$ cat src/rtl/model_matrix_pkg.sv
// Shared types and constants for the matrix stream source.
// Contents:
//   state_t                  - stream FSM state encoding
//   ZERO/ONE_CONTROL         - index-width constants (cast to CONTROL_SIZE at use)
//   ZERO/ONE_DATA            - data-width constants (cast to DATA_SIZE at use)
package model_matrix_pkg;

    typedef enum logic [2:0] {
        IDLE    = 3'd0,
        ISSUE_I = 3'd1,
        ISSUE_J = 3'd2,
        WAIT    = 3'd3,
        DONE    = 3'd4
    } state_t;

    localparam logic [63:0] ZERO_CONTROL = 64'd0;
    localparam logic [63:0] ONE_CONTROL  = 64'd1;
    localparam logic [63:0] ZERO_DATA    = 64'd0;
    localparam logic [63:0] ONE_DATA     = 64'd1;

endpackage

$ cat src/rtl/model_matrix_source_buffer.sv
// MAX_I x MAX_J element store for the matrix stream source.
// Ports:
//   clk_i      - clock
//   wr_en_i    - write strobe (caller gates it to IDLE)
//   wr_i_i     - write row; rows >= MAX_I are dropped
//   wr_j_i     - write column; columns >= MAX_J are dropped
//   wr_data_i  - write value
//   rd_i_i     - read row
//   rd_j_i     - read column
//   rd_data_o  - combinational read value (0 when out of range)
// Contents are deliberately not reset.
module model_matrix_source_buffer #(
    parameter int unsigned DATA_SIZE    = 64,
    parameter int unsigned CONTROL_SIZE = 64,
    parameter int unsigned MAX_I        = 4,
    parameter int unsigned MAX_J        = 4
) (
    input  logic                    clk_i,
    input  logic                    wr_en_i,
    input  logic [CONTROL_SIZE-1:0] wr_i_i,
    input  logic [CONTROL_SIZE-1:0] wr_j_i,
    input  logic [DATA_SIZE-1:0]    wr_data_i,
    input  logic [CONTROL_SIZE-1:0] rd_i_i,
    input  logic [CONTROL_SIZE-1:0] rd_j_i,
    output logic [DATA_SIZE-1:0]    rd_data_o
);

    logic [DATA_SIZE-1:0] mem_q [MAX_I][MAX_J];

    // Full-width index compares so out-of-range indices can never alias a cell.
    always_ff @(posedge clk_i) begin
        for (int unsigned i = 0; i < MAX_I; i++) begin
            for (int unsigned j = 0; j < MAX_J; j++) begin
                if (wr_en_i && (wr_i_i == CONTROL_SIZE'(i)) && (wr_j_i == CONTROL_SIZE'(j))) begin
                    mem_q[i][j] <= wr_data_i;
                end
            end
        end
    end

    always_comb begin
        rd_data_o = '0;
        for (int unsigned i = 0; i < MAX_I; i++) begin
            for (int unsigned j = 0; j < MAX_J; j++) begin
                if ((rd_i_i == CONTROL_SIZE'(i)) && (rd_j_i == CONTROL_SIZE'(j))) begin
                    rd_data_o = mem_q[i][j];
                end
            end
        end
    end

endmodule

$ cat src/rtl/model_matrix_stream_source.sv
// Streams a buffered matrix row by row to a handshaking consumer.
// Optional feature macro: MODEL_MATRIX_STREAM_SOURCE_SIZE_CHECK_EN
//   (rejects zero or oversized START sizes with an ERROR+READY pulse).
// Ports:
//   CLK, RST           - clock, asynchronous active-high reset
//   START              - begin streaming (honoured in IDLE only)
//   READY              - one-cycle done pulse
//   ERROR              - one-cycle size-fault pulse (constant 0 without the macro)
//   LOAD_ENABLE/I/J/DATA - buffer write port (honoured in IDLE only)
//   SIZE_I_IN/SIZE_J_IN  - matrix extent to stream, latched on START
//   DATA_OUT_I_ENABLE  - strobe on the first element of a row
//   DATA_OUT_J_ENABLE  - strobe on every element
//   DATA_OUT           - element value, holds last value between strobes
//   NEXT_I/J_ENABLE    - consumer requests next row / element
//   CONSUMER_READY     - consumer finished the whole matrix
module model_matrix_stream_source
    import model_matrix_pkg::*;
#(
    parameter int unsigned DATA_SIZE    = 64,
    parameter int unsigned CONTROL_SIZE = 64,
    parameter int unsigned MAX_I        = 4,
    parameter int unsigned MAX_J        = 4
) (
    input  logic                    CLK,
    input  logic                    RST,
    input  logic                    START,
    output logic                    READY,
    output logic                    ERROR,
    input  logic                    LOAD_ENABLE,
    input  logic [CONTROL_SIZE-1:0] LOAD_I,
    input  logic [CONTROL_SIZE-1:0] LOAD_J,
    input  logic [DATA_SIZE-1:0]    LOAD_DATA,
    input  logic [DATA_SIZE-1:0]    SIZE_I_IN,
    input  logic [DATA_SIZE-1:0]    SIZE_J_IN,
    output logic                    DATA_OUT_I_ENABLE,
    output logic                    DATA_OUT_J_ENABLE,
    output logic [DATA_SIZE-1:0]    DATA_OUT,
    input  logic                    NEXT_I_ENABLE,
    input  logic                    NEXT_J_ENABLE,
    input  logic                    CONSUMER_READY
);

    localparam logic [CONTROL_SIZE-1:0] C_ZERO = CONTROL_SIZE'(ZERO_CONTROL);
    localparam logic [CONTROL_SIZE-1:0] C_ONE  = CONTROL_SIZE'(ONE_CONTROL);
    localparam logic [DATA_SIZE-1:0]    D_ZERO = DATA_SIZE'(ZERO_DATA);

    state_t                  state_q, state_d;
    logic [CONTROL_SIZE-1:0] i_q, i_d, j_q, j_d;
    logic [DATA_SIZE-1:0]    size_i_q, size_i_d, size_j_q, size_j_d;
    logic [DATA_SIZE-1:0]    data_q, data_d;
    logic                    error_q, error_d;
    logic [DATA_SIZE-1:0]    rd_data;
    logic [CONTROL_SIZE-1:0] last_i, last_j;
    logic                    size_bad;
    logic                    wr_en, strobe_i, strobe_j, done;

`ifdef MODEL_MATRIX_STREAM_SOURCE_SIZE_CHECK_EN
    assign size_bad = (SIZE_I_IN == D_ZERO) || (SIZE_J_IN == D_ZERO) ||
                      (SIZE_I_IN > DATA_SIZE'(MAX_I)) || (SIZE_J_IN > DATA_SIZE'(MAX_J));
`else
    assign size_bad = 1'b0;
`endif

    // Last valid index at control width; unsigned compares against these.
    assign last_i = CONTROL_SIZE'(size_i_q) - C_ONE;
    assign last_j = CONTROL_SIZE'(size_j_q) - C_ONE;

    model_matrix_source_buffer #(
        .DATA_SIZE    (DATA_SIZE),
        .CONTROL_SIZE (CONTROL_SIZE),
        .MAX_I        (MAX_I),
        .MAX_J        (MAX_J)
    ) u_buffer (
        .clk_i     (CLK),
        .wr_en_i   (wr_en),
        .wr_i_i    (LOAD_I),
        .wr_j_i    (LOAD_J),
        .wr_data_i (LOAD_DATA),
        .rd_i_i    (i_q),
        .rd_j_i    (j_q),
        .rd_data_o (rd_data)
    );

    always_comb begin
        state_d  = state_q;
        i_d      = i_q;
        j_d      = j_q;
        size_i_d = size_i_q;
        size_j_d = size_j_q;
        data_d   = data_q;
        error_d  = 1'b0;
        wr_en    = 1'b0;
        strobe_i = 1'b0;
        strobe_j = 1'b0;
        done     = 1'b0;
        case (state_q)
            IDLE: begin
                wr_en = LOAD_ENABLE;
                if (START) begin
                    if (size_bad) begin
                        error_d = 1'b1;
                    end else begin
                        size_i_d = SIZE_I_IN;
                        size_j_d = SIZE_J_IN;
                        i_d      = C_ZERO;
                        j_d      = C_ZERO;
                        state_d  = ISSUE_I;
                    end
                end
            end
            ISSUE_I: begin
                strobe_i = 1'b1;
                strobe_j = 1'b1;
                data_d   = rd_data;
                state_d  = WAIT;
            end
            ISSUE_J: begin
                strobe_j = 1'b1;
                data_d   = rd_data;
                state_d  = WAIT;
            end
            WAIT: begin
                if (CONSUMER_READY) begin
                    state_d = DONE;
                end else if (NEXT_J_ENABLE && NEXT_I_ENABLE && (i_q < last_i)) begin
                    i_d     = i_q + C_ONE;
                    j_d     = C_ZERO;
                    state_d = ISSUE_I;
                end else if (NEXT_J_ENABLE && (j_q < last_j)) begin
                    j_d     = j_q + C_ONE;
                    state_d = ISSUE_J;
                end
            end
            DONE: begin
                done    = 1'b1;
                state_d = IDLE;
            end
            default: state_d = IDLE;
        endcase
    end

    always_ff @(posedge CLK or posedge RST) begin
        if (RST) begin
            state_q  <= IDLE;
            i_q      <= C_ZERO;
            j_q      <= C_ZERO;
            size_i_q <= D_ZERO;
            size_j_q <= D_ZERO;
            data_q   <= D_ZERO;
            error_q  <= 1'b0;
        end else begin
            state_q  <= state_d;
            i_q      <= i_d;
            j_q      <= j_d;
            size_i_q <= size_i_d;
            size_j_q <= size_j_d;
            data_q   <= data_d;
            error_q  <= error_d;
        end
    end

    // The element is presented straight from the buffer while strobing and
    // held from data_q afterwards.
    assign DATA_OUT          = strobe_j ? rd_data : data_q;
    assign DATA_OUT_I_ENABLE = strobe_i;
    assign DATA_OUT_J_ENABLE = strobe_j;
    assign READY             = done | error_q;
    assign ERROR             = error_q;

endmodule

$ cat config.mk
export PLATFORM = asap7
export DESIGN_NAME = model_matrix_stream_source
export DESIGN_NICKNAME = d
export VERILOG_FILES = /design/src/rtl/model_matrix_pkg.sv /design/src/rtl/model_matrix_source_buffer.sv /design/src/rtl/model_matrix_stream_source.sv
export SDC_FILE = /design/constraint.sdc
export NUM_CORES = 2
export LEC_CHECK = 0
export ABC_AREA = 1
export BUFFER_PORTS_ARGS = -buffer_cell BUFx2_ASAP7_75t_R
export CAP_MARGIN = 0
export CORE_UTILIZATION = 67
export CORNER = TC
export CTS_CLUSTER_SIZE = 14
export DETAILED_ROUTE_END_ITERATION = 16
export HOLD_SLACK_MARGIN = 5.0
export PLACE_DENSITY = 0.88
export SLEW_MARGIN = 20
export SYNTH_ARGS = -nofsm -noshare
export SYNTH_HDL_FRONTEND = slang
export SYNTH_SLANG_ARGS = --single-unit
$ cat constraint.sdc
# times in ps, capacitances in fF
create_clock -name CLK -period 2030 [get_ports CLK]
set_input_delay 101.5 -clock CLK [delete_from_list [all_inputs] [get_ports CLK]]
set_output_delay 101.5 -clock CLK [all_outputs]
set_load 1 [all_outputs]
==> summary.txt <==
peak supply drop -> 1.54 mV
Top Ports -> 395
final max-slew violation count -> 90
CP cell instances -> AND4x1 -> AND5x1 -> AND5x1 -> NAND2x1 -> NOR2x1 -> AND2x2 -> NAND2x1 -> BUFx3 -> INVx1 -> AOI211x1 -> NAND2x1 -> NOR2x1 -> AOI21x1 -> OAI21x1 -> NAND2x1 -> BUFx2
R2R cell count -> 22
hold depth -> 3
die area -> 0.00175 mm²
Setup WS post-layout -> 1047 ps
mapped cell area -> 0.00107 mm²
clk_skew -> 18.0 ps
CP max stage cell -> INVx1
antenna-violating nets left -> 0
Mapped Cells -> 8298
worst hold-check path type -> input pin to flip-flop
most frequent CP cell -> NAND2x1
critical path type -> flip-flop to output port
CTS buffer count -> 106
CTS tree -> done
WP data required -> 1929 ps
number of remaining DRC errors -> 0
hpwl dp -> 16100 µm
CTS resizes -> 0
Power Density -> 2640 mW/mm²
worst slack at placement -> 1169 ps
Synth top area share -> 28.0%
Cell Rows -> 147
core area -> 0.00158 mm²
FF-to-FF setup slack -> 1132 ps
initial core utilization -> 67.4%
Placer Congestion -> 0.610
clk root buf -> BUFx8
cell taking the most area after synthesis -> DFFHQNx1
CP arrival -> 882 ps
Via density -> 8.20
setup TNS -> 0 ps
failing checks -> slew limit
Seq/Total Area, Yosys -> 39.5%
Synth cell types -> 43
xor/xnor cell area share of the yosys netlist -> 3.43%
Adder-Cell Fraction of Synth Area -> 0.148%
global-route usage over all layers -> 16.5%
P_leak -> 1.01 µW
clock slew at reported path FFs -> 16 ps
Main synth FF type -> DFFHQNx1
pin count of the biggest net entering global routing -> 129
Routed WL -> 24700 µm
P&R area growth vs syn -> 6.20%
Die Ht -> 41.9 µm
largest family of logic cells by synthesized area -> simple AND/OR/NAND/NOR gates
port bufs -> 393
worst hold start -> SIZE_J_IN[48]
Worst Hold End -> size_j_q[48]
r2r endpoint -> j_q[63]
Setup Fix Bufs, Post-CTS -> 0
Overflow after GRT -> 0
status -> finished, violations left
period utilization -> 48.4%
Async S/R FF share, synth -> 24.0%
nets@finish -> 9014
Final Hold Viols -> 0
simple-gate area share of the yosys netlist -> 27.4%
CP max FO -> 38
Layout fillers -> 7369
post-synthesis compound-gate area fraction -> 22.6%
routed via count -> 74700
CP max stage delay -> 118 ps
FMAX -> 1020 MHz
maximum clock path buffer count -> 3
Seq cells post-synth -> 1347
MaxCap Viol Count -> 0
DR WL/cell -> 2.72 µm
Worst Tran Pin Value -> 427 ps
CTS H-tree lvls -> 3
average cell area after synthesis -> 0.128 µm²
width of the die -> 41.9 µm
Pre-Repair DR Iteration Count -> 4
nature of the critical path endpoint -> output port
Reg2Reg Launch Point -> size_i_q[0]
DR iter-0 viols -> 1716
unrepaired setup endpoints after global routing -> false
Synth warnings -> 1
Area contributors post-synth -> DFFHQNx1 28%, NOR2x1 13%, DFFASRHQNx1 11%, AO21x1 10%, NAND2x1 5.0%
layout cell share with drive strength beyond 1 -> 15.1%
Skew-Pair Late Insertion Delay -> 120 ps
CP startpoint kind -> flip-flop
first-pass GRT wire length -> 37000 µm
Antenna Diode Count -> 0
crit path time final -> 983 ps
endpoints failing setup -> 0
Rel. slew slack -> -33.3%
Clock Sinks -> 1347
vias in the first global route -> 68000
==> per-stage QoR <==
step / utilization [%] / cell area (µm²) / total power (µW) / hold WS (ps) / instances
2_1_floorplan: - / 1080 / 2070 / 50.2 / 8620
3_3_place_gp: 68.6 / 1090 / 2310 / 51.7 / 8886
3_5_place_dp: 68.6 / 1090 / 2330 / 53.4 / 8890
4_1_cts: 71.3 / 1130 / 2980 / 5.26 / 9092
5_1_grt: 71.6 / 1130 / 3080 / 5.15 / 9103
6_report: 71.6 / 1130 / 2990 / 16.0 / 9103
==> metal layers <==
layer	share of wire (%)	routed length, µm	track usage [%]
M2	32	7890	38.1
M3	49	12200	34.3
M4	15	3830	4.58
M5	3.4	846	3.46
M6	0.036	9	0
M7	0.0040	1	0
==> logic make-up (layout without fill, tap and decap cells) <==
group,after synthesis,count (layout)
other cells,2,324
buf+inv,1286,1401
compound gates,2297,2297
xor+xnor,228,228
fa+ha+maj,12,12
simple gates,3126,3126
flops,1347,1347
==> synth_stat cells, types with 120 or more instances <==
cell and instances:
AND2x2 140, AND3x1 324, AO21x1 1229, AOI21x1 246
BUFx2 540, DFFASRHQNx1 323, DFFHQNx1 1024, INVx1 717
NAND2x1 608, NAND3x1 120, NOR2x1 1536, OAI21x1 398
OAI22x1 136, XOR2x2 215
==> repair_timing <==
item,4_1_cts,5_1_grt
setup endpoints to repair,0,0
hold buffers,46,0
endpoints found under the hold margin,61,0
==> report_power, final <==
group          switching [µW]  total (µW)  internal, µW
logic                     863        1420           554
registers                64.6         908           843
clock network             300         669           369
==> area by class of cell <==
type,count,area (µm²),area share [%]
Timing Repair Buffer,528,44.5,3.93
Tap cell,368,10.7,0.948
Tie cell,324,14.2,1.25
Clock inverter,7,3.18,0.281
Sequential cell,1347,421,37.2
Clock buffer,149,35.8,3.16
Inverter,717,31.5,2.78
Multi-Input combinational cell,5663,571,50.4
==> state kept, by name (all words and copies together), names as in the netlist <==
register and cells:
size_j_q 64, i_q 64, state_q 3, data_q 64
j_q 64, size_i_q 64, u_buffer.mem_q 1024
==> cell usage in the layout (no fill, tap or decap), types with 7 or more instances in the layout <==
master          n
BUFx8           9
BUFx2         482
NAND2x1       608
OA21x2        103
AOI21x1       246
OR2x2          60
MAJx2          12
OR3x1         101
OR4x1          46
INVx1         708
BUFx3          55
BUFx6f         19
AND3x1        324
AOI22x1        70
AO22x1          7
XOR2x2        215
OAI22x1       136
AND2x2        140
NOR3x1         63
INVx2           8
NAND3x1       120
OR5x1          10
AO21x1       1229
BUFx16f        98
BUFx24          7
DFFHQNx1     1024
AOI221x1       11
AND5x1         24
OA22x2         57
NOR2x1       1536
NOR2x2          7
OAI21x1       398
DFFASRHQNx1   323
AOI211x1       27
NAND2x2         9
TIEHIx1       323
XNOR2x2        11
AO32x1         10
AND4x1         71
==> how the worst max path moves through the flow <==
stage,slack (ps),endpoint,startpoint,cells after the start
finish,1047,DATA_OUT[9],i_q[34],16
global route,1017,DATA_OUT[9],i_q[34],16
detailed placement,1169,j_q[62],size_i_q[0],22
global placement,1178,j_q[57],size_i_q[0],23
floorplan,1033,data_q[0],RST,1
CTS,1050,DATA_OUT[57],j_q[51],15
==> worst max-delay path: cells and delay by family (launching register included) <==
family | cells | cell delay, ps
compound gates | 3 | 90
simple gates | 10 | 354
buf+inv | 3 | 217
flops | 1 | 85
(Power assumes the default switching activity.)
